**config.mk**
```make
export PLATFORM = ihp-sg13g2
export DESIGN_NAME = stopwatch_display_scan
export DESIGN_NICKNAME = d
export VERILOG_FILES = /design/src/rtl/stopwatch_pkg.sv /design/src/rtl/bcd_to_seg7.sv /design/src/rtl/stopwatch_display_scan.sv
export SDC_FILE = /design/constraint.sdc
export NUM_CORES = 1
export LEC_CHECK = 0
export ABC_CLOCK_PERIOD_IN_PS = 1600
export BUFFER_PORTS_ARGS = -buffer_cell sg13g2_buf_2
export CAP_MARGIN = 15
export CORE_MARGIN = 20
export CORE_UTILIZATION = 57
export DETAILED_ROUTE_END_ITERATION = 16
export PLACE_DENSITY = 0.81
export SYNTH_ARGS = -nofsm -noshare
export SYNTH_HDL_FRONTEND = slang
export SYNTH_HIERARCHICAL = 1
export SYNTH_SLANG_ARGS = --single-unit
```
**constraint.sdc**
```tcl
create_clock -name clk -period 1.6 [get_ports clk]
set_input_delay 0.24 -clock clk [delete_from_list [all_inputs] [get_ports clk]]
set_output_delay 0.24 -clock clk [all_outputs]
set_load 0.01 [all_outputs]
```
**src/rtl/stopwatch_pkg.sv**
```systemverilog
`default_nettype none
// ============================================================================
// Module   : stopwatch_pkg
// Purpose  : Shared types and constants for the stopwatch display path.
//            It holds the seven-segment glyph table (active-low, {g,f,e,d,c,b,a}),
//            the all-off segment pattern and the digit index/BCD types.
// Ports    : none (package)
// Revision : 1.0 - initial release
// ============================================================================
package stopwatch_pkg;

  typedef logic [1:0] digit_idx_t;
  typedef logic [3:0] bcd_t;

  localparam logic [6:0] SEG_BLANK = 7'h7F;

  // Entry n is the glyph for code n. Codes 10..15 are not valid BCD.
  // They are shown as a dash (only g lit) so that a corrupted digit is visible.
  localparam logic [15:0][6:0] SEG_GLYPH = {
    7'h3F, 7'h3F, 7'h3F, 7'h3F, 7'h3F, 7'h3F,  // 15..10 : dash
    7'h10,                                     // 9
    7'h00,                                     // 8
    7'h78,                                     // 7
    7'h02,                                     // 6
    7'h12,                                     // 5
    7'h19,                                     // 4
    7'h30,                                     // 3
    7'h24,                                     // 2
    7'h79,                                     // 1
    7'h40                                      // 0
  };

endpackage
`default_nettype wire

```
**src/rtl/bcd_to_seg7.sv**
```systemverilog
`default_nettype none
// ============================================================================
// Module   : bcd_to_seg7
// Purpose  : Combinational BCD to seven-segment decoder. The output is active-low.
//            The pattern comes from the shared glyph table.
// Ports    : bcd_i  [3:0]  digit code
//            seg_o  [6:0]  segments {g,f,e,d,c,b,a}, active-low
// Revision : 1.0 - initial release
// ============================================================================
module bcd_to_seg7
  import stopwatch_pkg::*;
(
  input  bcd_t       bcd_i,
  output logic [6:0] seg_o
);

  assign seg_o = SEG_GLYPH[bcd_i];

endmodule
`default_nettype wire

```
**src/rtl/stopwatch_display_scan.sv**
```systemverilog
`default_nettype none
// ============================================================================
// Module   : stopwatch_display_scan
// Purpose  : Drives a 4-digit multiplexed common-anode seven-segment display.
//            The digits come from the stopwatch digit registers.
//            All four digits are captured once per frame, so a frame never tears.
//            The display shows one digit per slot.
//            Each slot begins with a short anti-ghost blank window.
//            The optional pause blink is enabled when DISP_BLINK_EN is defined.
// Ports    : clk          system clock
//            reset        synchronous active-high reset
//            digits_in    [15:0] {M1,M0,S1,S0} BCD
//            blink        blink request (used only with DISP_BLINK_EN)
//            seg          [6:0] segments {g,f,e,d,c,b,a}, active-low
//            dp           decimal point, active-low
//            an           [3:0] anode enables, active-low, an[i] = digit i
//            frame_start  one-cycle pulse when a new snapshot is taken
// Config   : DISP_BLINK_EN enables the paused-display blink.
// Revision : 1.0 - initial release
// ============================================================================
module stopwatch_display_scan
  import stopwatch_pkg::*;
#(
  parameter int REFRESH_DIV  = 50000,
  parameter int BLANK_CYC    = 16,
  parameter int BLINK_FRAMES = 125
) (
  input  logic        clk,
  input  logic        reset,
  input  logic [15:0] digits_in,
  input  logic        blink,
  output logic [6:0]  seg,
  output logic        dp,
  output logic [3:0]  an,
  output logic        frame_start
);

  localparam int DIV_W = (REFRESH_DIV > 1) ? $clog2(REFRESH_DIV) : 1;
  localparam logic [DIV_W-1:0] DIV_LAST  = DIV_W'(REFRESH_DIV - 1);
  localparam logic [DIV_W-1:0] BLANK_END = DIV_W'(BLANK_CYC);

  logic [DIV_W-1:0] div_cnt_q, div_cnt_d;
  digit_idx_t       idx_q, idx_d;
  logic [15:0]      snap_q, snap_d;
  logic [6:0]       seg_q, seg_d;
  logic             dp_q, dp_d;
  logic [3:0]       an_q, an_d;
  logic             fs_q, fs_d;

  logic             tick;
  logic             frame_wrap;
  logic             blink_dark;
  logic             dark;
  bcd_t             cur_digit;
  logic [6:0]       cur_glyph;

  assign tick       = (div_cnt_q == DIV_LAST);
  assign frame_wrap = tick && (idx_q == 2'd3);
  assign cur_digit  = snap_q[{idx_q, 2'b00} +: 4];

  bcd_to_seg7 u_dec (
    .bcd_i (cur_digit),
    .seg_o (cur_glyph)
  );

`ifdef DISP_BLINK_EN
  localparam int FC_W = (BLINK_FRAMES > 1) ? $clog2(BLINK_FRAMES) : 1;
  localparam logic [FC_W-1:0] FC_LAST = FC_W'(BLINK_FRAMES - 1);

  logic [FC_W-1:0] frame_cnt_q, frame_cnt_d;
  logic            blink_phase_q, blink_phase_d;

  // Blink timing restarts whenever blink drops.
  // A new pause therefore always begins with a lit half-period.
  always_comb begin
    frame_cnt_d   = frame_cnt_q;
    blink_phase_d = blink_phase_q;
    if (!blink) begin
      frame_cnt_d   = '0;
      blink_phase_d = 1'b0;
    end else if (frame_wrap) begin
      if (frame_cnt_q == FC_LAST) begin
        frame_cnt_d   = '0;
        blink_phase_d = ~blink_phase_q;
      end else begin
        frame_cnt_d = frame_cnt_q + FC_W'(1);
      end
    end
  end

  always_ff @(posedge clk) begin
    if (reset) begin
      frame_cnt_q   <= '0;
      blink_phase_q <= 1'b0;
    end else begin
      frame_cnt_q   <= frame_cnt_d;
      blink_phase_q <= blink_phase_d;
    end
  end

  assign blink_dark = blink && blink_phase_q;
`else
  localparam int BLINK_FRAMES_unused = BLINK_FRAMES;
  logic blink_unused;
  assign blink_unused = blink;
  assign blink_dark   = 1'b0;
`endif

  always_comb begin
    div_cnt_d = tick ? '0 : div_cnt_q + DIV_W'(1);
    idx_d     = tick ? idx_q + 2'd1 : idx_q;
    snap_d    = frame_wrap ? digits_in : snap_q;
    fs_d      = frame_wrap;

    // Outputs are computed from the current slot state and registered.
    // The pins therefore lag the internal state by exactly one cycle.
    dark  = (div_cnt_q < BLANK_END) || blink_dark;
    an_d  = dark ? 4'hF : ~(4'b0001 << idx_q);
    seg_d = dark ? SEG_BLANK : cur_glyph;
    // The point after digit 2 separates minutes from seconds.
    dp_d  = !((idx_q == 2'd2) && !dark);
  end

  always_ff @(posedge clk) begin
    if (reset) begin
      div_cnt_q <= '0;
      idx_q     <= '0;
      snap_q    <= '0;
      seg_q     <= SEG_BLANK;
      dp_q      <= 1'b1;
      an_q      <= 4'hF;
      fs_q      <= 1'b0;
    end else begin
      div_cnt_q <= div_cnt_d;
      idx_q     <= idx_d;
      snap_q    <= snap_d;
      seg_q     <= seg_d;
      dp_q      <= dp_d;
      an_q      <= an_d;
      fs_q      <= fs_d;
    end
  end

  assign seg         = seg_q;
  assign dp          = dp_q;
  assign an          = an_q;
  assign frame_start = fs_q;

endmodule
`default_nettype wire

```
==> out/results.ini, run 1 <==
[worst_setup_path]
cpMaxStageDelayCell = or4_1
worst-path-max-fanout = 8
startpoint_type = flop
cp_cell_sequence = nor3_1 > nand2_1 > or4_1 > buf_1 > o21ai_1
slowest_delay_ns = 0.28
worstPathRequired_ns = 1.69
crit_arrival_ns = 1.48
cp-end-kind = flop
criticalPathCategory = flop to flop

[yosys]
synth.avg_cell_area_um2 = 17.5
yosysWarnings = 4
syn_inst = 241
seq_area_frac_synth = 0.547
ys_seq_elements = 47
synth_cell_types = 29
syn_area_um2 = 4210

[pwr]
p_leak_nw = 159
p_seq_frac = 0.760
comb_power_share = 0.023
p_sw_uw = 268
p_per_area_nw_per_um2 = 416
p_int_mw = 1.77
clkPwrFrac = 0.217
p_sw_frac = 0.131
ir_worst_vdd_mv = 2.88

[final_layout]
drive_gt1_frac = 0.135
stdcell_count = 326
multi_input_area_um2 = 1620
syn_to_final_growth_pct = 16.7
seq_area_um2 = 2300
nNetsFinal = 346
fillers = 348
diodes = 0

[sta]
slew_headroom = 0.847
slew_viol_final = 0
fin_skew_ns = 0.00376
rsz0062_at_grt = no
holdWs_ns = 0.183
worstMarginPinSlew_ns = 0.384
fmax_mhz = 721
period_share = 0.867
hold_viol = 0
drv_fanout = 0
fin_crit_ns = 1.39
finalSetupViolations = 0
fin_setup_tns_ns = 0
fin_ws_ns = 0.213

[route]
vias_per_cell = 5.29
drt_iter0_drc = 60
wl_per_cell_um = 18.1
wl_mm = 5.90
dr_total_vias = 1723
drc = 0
drtPass1Iterations = 4
antenna_left = 0

[global_routing]
grt_pass1_vias = 1665
grt_max_degree = 9
grt_overflow_total = 0
antenna_found_initial = 0
grt_use_total = 0.0536
grt_pass1_wl_mm = 9.55

[floorplan]
taps = 0
placementRows = 22
ioPinCount = 32
die-area_um2 = 15900
die_w_um = 126
core_area_um2 = 7110
die_h_um = 126
start_util = 0.593

[placed_design]
place_ws_ns = 0.237
dp.cells = 316
gp_congestion = 0.501
portBuffers = 30
dp_hpwl_mm = 4.55

[cts]
numCtsBuffers = 9
cts_resized = 0
cts_buffer_depth = 2
hold_buffers = 0
cts_tree = built
numClockSinks = 47
clk_latency_ns = 0.23
cts-root-buf = buf_4
cts_setup_buffers = 0
htree_levels = 3
clkTransAtPathRegs_ns = 0.04

[job]
cap_viol_max_count = 0

[worst_hold_path]
hold_class = input port to flop

[run_status]
status = finished, final reports clean

==> Yosys cell counts, drive strengths merged <==
cell     n  share of area
and2     1         0.0022
xnor2   11          0.038
nor2b   16          0.034
buf     15          0.034
and4     1         0.0034
nand3   10          0.022
inv     25          0.033
or3      3         0.0095
nand2b   8          0.017
nand4    7          0.018
nor4     6          0.018
a21oi    5          0.011
nand2    6          0.010
nand3b   3         0.0090
nor3     4         0.0086
o21ai   40          0.086
xor2     5          0.017
nor2    21          0.037
dfrbpq  47           0.55
mux4     4          0.036
or4      2         0.0069
tiehi    1         0.0017
==> worst paths after layout <==
path	from	end	slack (ns)	cells past startpoint
max reg2reg	div_cnt_q[4]$_SDFF_PP0_	snap_q[4]$_SDFFE_PP0P_	0.21	5
min reg2reg	div_cnt_q[0]$_SDFF_PP0_	div_cnt_q[0]$_SDFF_PP0_	0.33	1
max	div_cnt_q[4]$_SDFF_PP0_	snap_q[4]$_SDFFE_PP0P_	0.21	5
min	digits_in[14]	snap_q[14]$_SDFFE_PP0P_	0.18	3
==> cell usage in the layout, fill, tap and decap left out <==
master / n
nor3_1: 4
or4_1: 2
nand4_1: 7
nand2_1: 6
nor2_2: 1
or3_1: 2
nand3_1: 10
nor4_2: 1
o21ai_1: 40
and2_1: 1
dfrbpq_1: 47
buf_4: 9
xnor2_1: 11
nand2b_1: 8
nand3b_1: 3
a21oi_1: 5
inv_1: 25
buf_2: 31
or3_2: 1
nor2_1: 20
buf_1: 13
nor4_1: 5
and4_1: 1
tiehi: 47
nor2b_1: 16
inv_2: 1
mux4_1: 4
xor2_1: 5
==> power by group through the flow <==
stage               clock [mW]  sequential, mW  combinational, mW
global placement             0            1.57             0.0441
global route             0.501            1.55             0.0529
finish                   0.443            1.55             0.0461
CTS                      0.460            1.55             0.0447
detailed placement           0            1.57             0.0446
floorplan                    0            1.57             0.0261
==> worst max-delay path: cells and delay by family, from the launching register on <==
family,cells,cell delay (ns)
DFF,1,0.22
buffers and inverters,1,0.17
and+or+nand+nor,3,0.74
AOI/OAI and AO/OA,1,0.12
==> cell families (layout without fill, tap and decap cells) <==
group | Yosys count | after routing | share of synthesized area
compound gates | 45 | 45 | 0.0969
flops | 47 | 47 | 0.547
buf+inv | 40 | 79 | 0.0668
mux | 4 | 4 | 0.0362
simple gates | 88 | 88 | 0.196
other cells | 1 | 47 | 0.00172
xor+xnor | 16 | 16 | 0.0551
==> flip-flops by register name, summed over array words and instances (netlist names) <==
register / count
idx_q: 2
an: 4
snap_q: 16
dp: 1
frame_start: 1
seg: 7
div_cnt_q: 16
==> layer usage <==
metal / vias to the layer above / track usage / wire [um]
Metal5: - / 0 / 0
Metal4: 0 / 0 / 69
Metal3: 23 / 0.0793 / 2460
Metal2: 726 / 0.143 / 3370
Metal1: 974 / - / -
==> area by class of cell <==
class | instances | share of cell area
clock buffer | 9 | 0.0266
inverter | 25 | 0.0281
clock inverter | 1 | 0.00111
sequential | 47 | 0.469
timing repair buffer | 44 | 0.0764
tie | 47 | 0.0694
multi-input combinational | 153 | 0.330
==> through the flow <==
step	cell area [um2]	utilization	total power, mW
finish	4910	0.692	2.04
detailed placement	4780	0.672	1.62
CTS	4910	0.692	2.06
global route	4910	0.692	2.10
global placement	4780	0.672	1.62
floorplan	4550	-	1.60
(Power assumes the default switching activity.)
==> run 2: changes to the inputs <==
--- a/config.mk
+++ b/config.mk
@@ -5,13 +5,15 @@
 export SDC_FILE = /design/constraint.sdc
 export NUM_CORES = 1
 export LEC_CHECK = 0
+export ABC_AREA = 1
 export ABC_CLOCK_PERIOD_IN_PS = 1600
 export BUFFER_PORTS_ARGS = -buffer_cell sg13g2_buf_2
 export CAP_MARGIN = 15
 export CORE_MARGIN = 20
-export CORE_UTILIZATION = 57
+export CORE_UTILIZATION = 56
 export DETAILED_ROUTE_END_ITERATION = 16
 export PLACE_DENSITY = 0.81
+export REMOVE_ABC_BUFFERS = 1
 export SYNTH_ARGS = -nofsm -noshare
 export SYNTH_HDL_FRONTEND = slang
 export SYNTH_HIERARCHICAL = 1
==> out/results.ini, run 2 <==
[sta]
fin_ws_ns = 0.149
worstMarginPinSlew_ns = 0.319
drv_fanout = 0
slew_headroom = 0.873
finalSetupViolations = 0
fin_skew_ns = 0.00566
fin_setup_tns_ns = 0
slew_viol_final = 0
fin_crit_ns = 1.45
fmax_mhz = 689
rsz0062_at_grt = no
hold_viol = 0
period_share = 0.907

[final_layout]
final_util = 0.709
nNetsFinal = 350
fillers = 319
syn_to_final_growth_pct = 20.3
postLayoutCellArea_um2 = 4670
drive_gt1_frac = 0.188
layout.cells.most_common_list = dfrbpq_1, tiehi, nand2_1, inv_1, buf_2
diodes = 0

[yosys]
synth_cell_types = 26
yosysWarnings = 4
syn_area_um2 = 3880
yosys-top-cells-count = dfrbpq_1, nand2_1, inv_1
seq_area_frac_synth = 0.593
yosysTopAreaCell = dfrbpq_1
post-synth-top-count-cell = dfrbpq_1
synth.avg_cell_area_um2 = 16.2
yosys_most_used_dff = dfrbpq_1
synth.top_cell.area_share = 0.593
syn_inst = 239
ys_seq_elements = 47
synth.area.top_cells = dfrbpq_1, nand2_1, nor2_1

[global_routing]
grt_pass1_vias = 1619
grt_overflow_total = 0
antenna_found_initial = 0
grt_use_total = 0.0560
grt_pass1_wl_mm = 9.50
grt_max_degree = 9

[job]
cap_viol_max_count = 0

[worst_setup_path]
cpMaxStageDelayCell = dfrbpq_1
worstPathRequired_ns = 1.72
cp_cell_sequence = nand2_2 > nor3_2 > nand4_1 > buf_2 > nor3_2 > nand4_1 > nor3_2 > nand3_1 > nand2_1 > nor2b_2
cp-end-kind = flop
crit_family = simple AND/OR/NAND/NOR gates
startpoint_type = flop
criticalPathCategory = flop to flop
crit_path_start = div_cnt_q[0]$_SDFF_PP0_
r2r_start = div_cnt_q[0]$_SDFF_PP0_
worst-path-max-fanout = 4
cpMostUsedCell = nor3_2
r2r_slack_ns = 0.15
slowest_delay_ns = 0.21
cp.buffers_inverters = 1
crit_arrival_ns = 1.57

[cts]
cts_tree = built
cts_buffer_depth = 2
htree_levels = 3
numCtsBuffers = 9
clkTransAtPathRegs_ns = 0.05
clk_latency_ns = 0.23
cts-root-buf = buf_4
numClockSinks = 47
hold_buffers = 0

[route]
wl_mm = 5.96
drt_iter0_drc = 43
wl_per_cell_um = 18.1
drc = 0
drtPass1Iterations = 4
antenna_left = 0
vias_per_cell = 4.96
dr_total_vias = 1636

[floorplan]
die-area_um2 = 15200
die_w_um = 123
start_util = 0.589
core_area_um2 = 6590
taps = 0
placementRows = 21
ioPinCount = 32
die_h_um = 123

[worst_hold_path]
hp-start = digits_in[2]
hold_class = input port to flop

[pwr]
p_per_area_nw_per_um2 = 438
p_leak_nw = 140
report.power.total_mw = 2.05
ir_worst_vdd_mv = 2.52

[placed_design]
place_area_um2 = 4510
place_ws_ns = 0.148
gp_congestion = 0.515
dp_hpwl_mm = 4.65
portBuffers = 30

[run_status]
status = finished, final reports clean

-- run 2: final cells by class --
| type | count | area, um2 | share of cell area |
|---|---|---|---|
| clock inverter | 1 | 5.44 | 0.00117 |
| inverter | 39 | 221 | 0.0474 |
| tie | 47 | 341 | 0.0730 |
| timing repair buffer | 40 | 347 | 0.0742 |
| multi-input combinational | 147 | 1320 | 0.283 |
| clock buffer | 9 | 131 | 0.0280 |
| sequential | 47 | 2300 | 0.493 |
-- run 2: final timing paths --
path,end,cells past startpoint
setup / recovery,div_cnt_q[15]$_SDFF_PP0_,10
hold reg to reg,div_cnt_q[0]$_SDFF_PP0_,1
hold / removal,snap_q[2]$_SDFFE_PP0P_,3
setup reg to reg,div_cnt_q[15]$_SDFF_PP0_,10
-- run 2: kinds of logic after synthesis --
logic type | count (synthesis) | synth area share
AND/OR/NAND/NOR | 117 | 0.262
flip-flops | 47 | 0.593
buffers and inverters | 44 | 0.0673
AO/OA/AOI/OAI | 29 | 0.0724
XOR/XNOR | 1 | 0.00374
other | 1 | 0.00187
-- run 2: report_power, final --
part,internal [mW],total [mW],switching [mW]
Sequential,1.55,1.55,0.00235
Clock,0.209,0.456,0.247
Combinational,0.0143,0.0419,0.0276
Total,1.77,2.05,0.277
-- run 2: per-layer routing --
layer	global-route usage	wire [um]
Metal2	0.154	3440
Metal3	0.0793	2380
Metal4	0	131
Metal5	0	0
-- run 2: repair_timing --
item,CTS,global route
setup buffers,0,2
endpoints found under the setup margin,0,16
resized for setup,0,1
-- run 2: through the flow --
stage	hold slack, ns	std cells
2_1_floorplan	0.258	280
3_3_place_gp	0.273	318
3_5_place_dp	0.277	318
4_1_cts	0.162	328
5_1_grt	0.158	330
6_report	0.165	330
-- run 2: worst reg2reg max path, stage delays in order (launching register included) --
cell and delay [ns]:
dfrbpq_1 0.21, nand2_2 0.08, nor3_2 0.11, nand4_1 0.13, buf_2 0.12, nor3_2 0.09
nand4_1 0.19, nor3_2 0.18, nand3_1 0.13, nand2_1 0.06, nor2b_2 0.03
==> run 3: changes to the inputs <==
--- a/config.mk
+++ b/config.mk
@@ -16,5 +16,4 @@
 export REMOVE_ABC_BUFFERS = 1
 export SYNTH_ARGS = -nofsm -noshare
 export SYNTH_HDL_FRONTEND = slang
-export SYNTH_HIERARCHICAL = 1
 export SYNTH_SLANG_ARGS = --single-unit
==> out/results.ini, run 3 <==
[global_routing]
grt_pass1_wl_mm = 10.0
grt_max_degree = 9
antenna_found_initial = 0
grt_pass1_vias = 1782
grt_overflow_total = 0
grt_use_total = 0.0584

[cts]
cts_buffer_depth = 2
numClockSinks = 47
numCtsBuffers = 9
clk_latency_ns = 0.23
cts_setup_buffers = 0
cts_tree = built
clkTransAtPathRegs_ns = 0.04
cts-root-buf = buf_4
htree_levels = 3

[worst_setup_path]
cp-end-kind = flop
r2r_start = div_cnt_q[5]$_SDFF_PP0_
worst-path-max-fanout = 8
criticalPathCategory = flop to flop
worstRegToRegCells = 10
timing.rr.end = snap_q[2]$_SDFFE_PP0P_
slowest_delay_ns = 0.20
cpMostUsedCell = inv_1
startpoint_type = flop
cp_cell_sequence = inv_1 > nand2b_1 > nor3_1 > nand4_1 > nor2_1 > inv_1 > nor3_2 > buf_1 > nand2_1 > o21ai_1
cpMaxStageDelayCell = dfrbpq_1
crit_arrival_ns = 1.50
r2r_slack_ns = 0.20
worstPathRequired_ns = 1.70

[final_layout]
drive_gt1_frac = 0.146
fillers = 330
nNetsFinal = 355
stdcell_count = 335
diodes = 0
syn_to_final_growth_pct = 20.3
layout.cells.most_common_list = inv_1, dfrbpq_1, tiehi

[route]
dr_total_vias = 1698
antenna_left = 0
vias_per_cell = 5.07
drtPass1Iterations = 4
metal2Wirelength_mm = 3.28
drt_iter0_drc = 89
drc = 0
wl_per_cell_um = 17.8
dr_wl_metal4_um = 99
wl_mm = 5.97
dr_wl_metal3_mm = 2.59

[floorplan]
placementRows = 21
taps = 0
die_h_um = 123
die-area_um2 = 15200
ioPinCount = 32
core_area_um2 = 6590
die_w_um = 123
start_util = 0.588

[sta]
worstMarginPinSlew_ns = 0.291
drv_fanout = 0
slew_viol_final = 0
period_share = 0.873
fin_skew_ns = 0.00657
rsz0062_at_grt = no
hold_viol = 0
fmax_mhz = 716
slew_headroom = 0.884
finalSetupViolations = 0
fin_setup_tns_ns = 0
fin_crit_ns = 1.40

[placed_design]
dp_hpwl_mm = 4.66
portBuffers = 30
gp_congestion = 0.520
dp.cells = 325

[yosys]
yosys_most_used_dff = dfrbpq_1
ys_seq_elements = 47
yosysTopAreaCell = dfrbpq_1
post-synth-top-count-cell = dfrbpq_1
synth_cell_types = 24
syn_inst = 243
seq_area_frac_synth = 0.594
syn_area_um2 = 3880
yosys-top-cells-count = dfrbpq_1, inv_1, nand2_1
synth.top_cell.area_share = 0.594
yosysWarnings = 1
synth.avg_cell_area_um2 = 16.0
synth.area.top_cells = dfrbpq_1, nand2_1, inv_1

[worst_hold_path]
hold-path-endpoint = snap_q[3]$_SDFFE_PP0P_
hold_class = input port to flop
hold_depth = 3
hp-start = digits_in[3]

[run_status]
status = finished, final reports clean

[pwr]
p_int_mw = 1.77
p_leak_nw = 137
p_seq_frac = 0.758
p_sw_uw = 274
clkPwrFrac = 0.221
comb_power_share = 0.021
p_per_area_nw_per_um2 = 438
p_sw_frac = 0.134
ir_worst_vdd_mv = 2.30

[job]
cap_viol_max_count = 0

==> run 3: what timing repair did <==
item,4_1_cts,5_1_grt
hold buffers,0,0
hold endpoints to repair,0,0
gates resized for setup,0,1
setup endpoints to repair,0,1
==> run 3: critical path, delay by kind of cell, from the launching register on <==
family | cells | cell delay, ns
compound gates | 1 | 0.05
buf+inv | 3 | 0.31
flops | 1 | 0.20
simple gates | 6 | 0.71
==> run 3: logic make-up after synthesis <==
kind of cell | after synthesis | synth area share
XOR/XNOR | 1 | 0.00374
buffers and inverters | 51 | 0.0772
other | 1 | 0.00187
flip-flops | 47 | 0.594
AO/OA/AOI/OAI | 30 | 0.0748
AND/OR/NAND/NOR | 113 | 0.248
==> run 3: worst max path at each step <==
stage	start	to	slack (ns)	cells past startpoint
after floorplan	div_cnt_q[2]$_SDFF_PP0_	snap_q[0]$_SDFFE_PP0P_	0.23	6
after global placement	div_cnt_q[2]$_SDFF_PP0_	div_cnt_q[15]$_SDFF_PP0_	0.25	9
after detailed placement	div_cnt_q[2]$_SDFF_PP0_	div_cnt_q[15]$_SDFF_PP0_	0.22	9
after CTS	div_cnt_q[5]$_SDFF_PP0_	snap_q[9]$_SDFFE_PP0P_	0.20	10
after global routing	div_cnt_q[5]$_SDFF_PP0_	snap_q[15]$_SDFFE_PP0P_	0.02	10
final	div_cnt_q[5]$_SDFF_PP0_	snap_q[2]$_SDFFE_PP0P_	0.20	10
==> run 3: per-stage QoR <==
step | power, mW | hold slack (ns) | cell area (um2) | setup slack [ns] | utilization
3_3_place_gp | 1.61 | 0.269 | 4530 | 0.248 | 0.686
4_1_cts | 2.06 | 0.161 | 4660 | 0.197 | 0.707
5_1_grt | 2.10 | 0.156 | 4660 | 0.0210 | 0.707
2_1_floorplan | 1.59 | 0.258 | 4180 | 0.234 | -
6_report | 2.04 | 0.170 | 4660 | 0.203 | 0.707
3_5_place_dp | 1.61 | 0.272 | 4530 | 0.225 | 0.686
==> run 3: power groups by stage <==
stage               Combinational, mW  Sequential (mW)  Clock [mW]
floorplan                      0.0214             1.57           0
global placement               0.0406             1.57           0
detailed placement             0.0413             1.57           0
CTS                            0.0415             1.55       0.465
global route                   0.0504             1.55       0.506
finish                         0.0437             1.55       0.451
==> run 3: per-layer routing <==
layer,track usage,vias up,share of wire
Metal4,0.000615,0,0.017
Metal3,0.0883,28,0.43
Metal1,-,950,-
Metal5,0,-,0
Metal2,0.153,720,0.55
==> run 3: area by class of cell <==
cell class | count | area (um2) | area share
Sequential cell | 47 | 2300 | 0.494
Multi-Input combinational cell | 144 | 1270 | 0.272
Timing Repair Buffer | 40 | 347 | 0.0743
Tie cell | 47 | 341 | 0.0732
Inverter | 47 | 269 | 0.0576
Clock buffer | 9 | 131 | 0.0280
Clock inverter | 1 | 5.44 | 0.00117
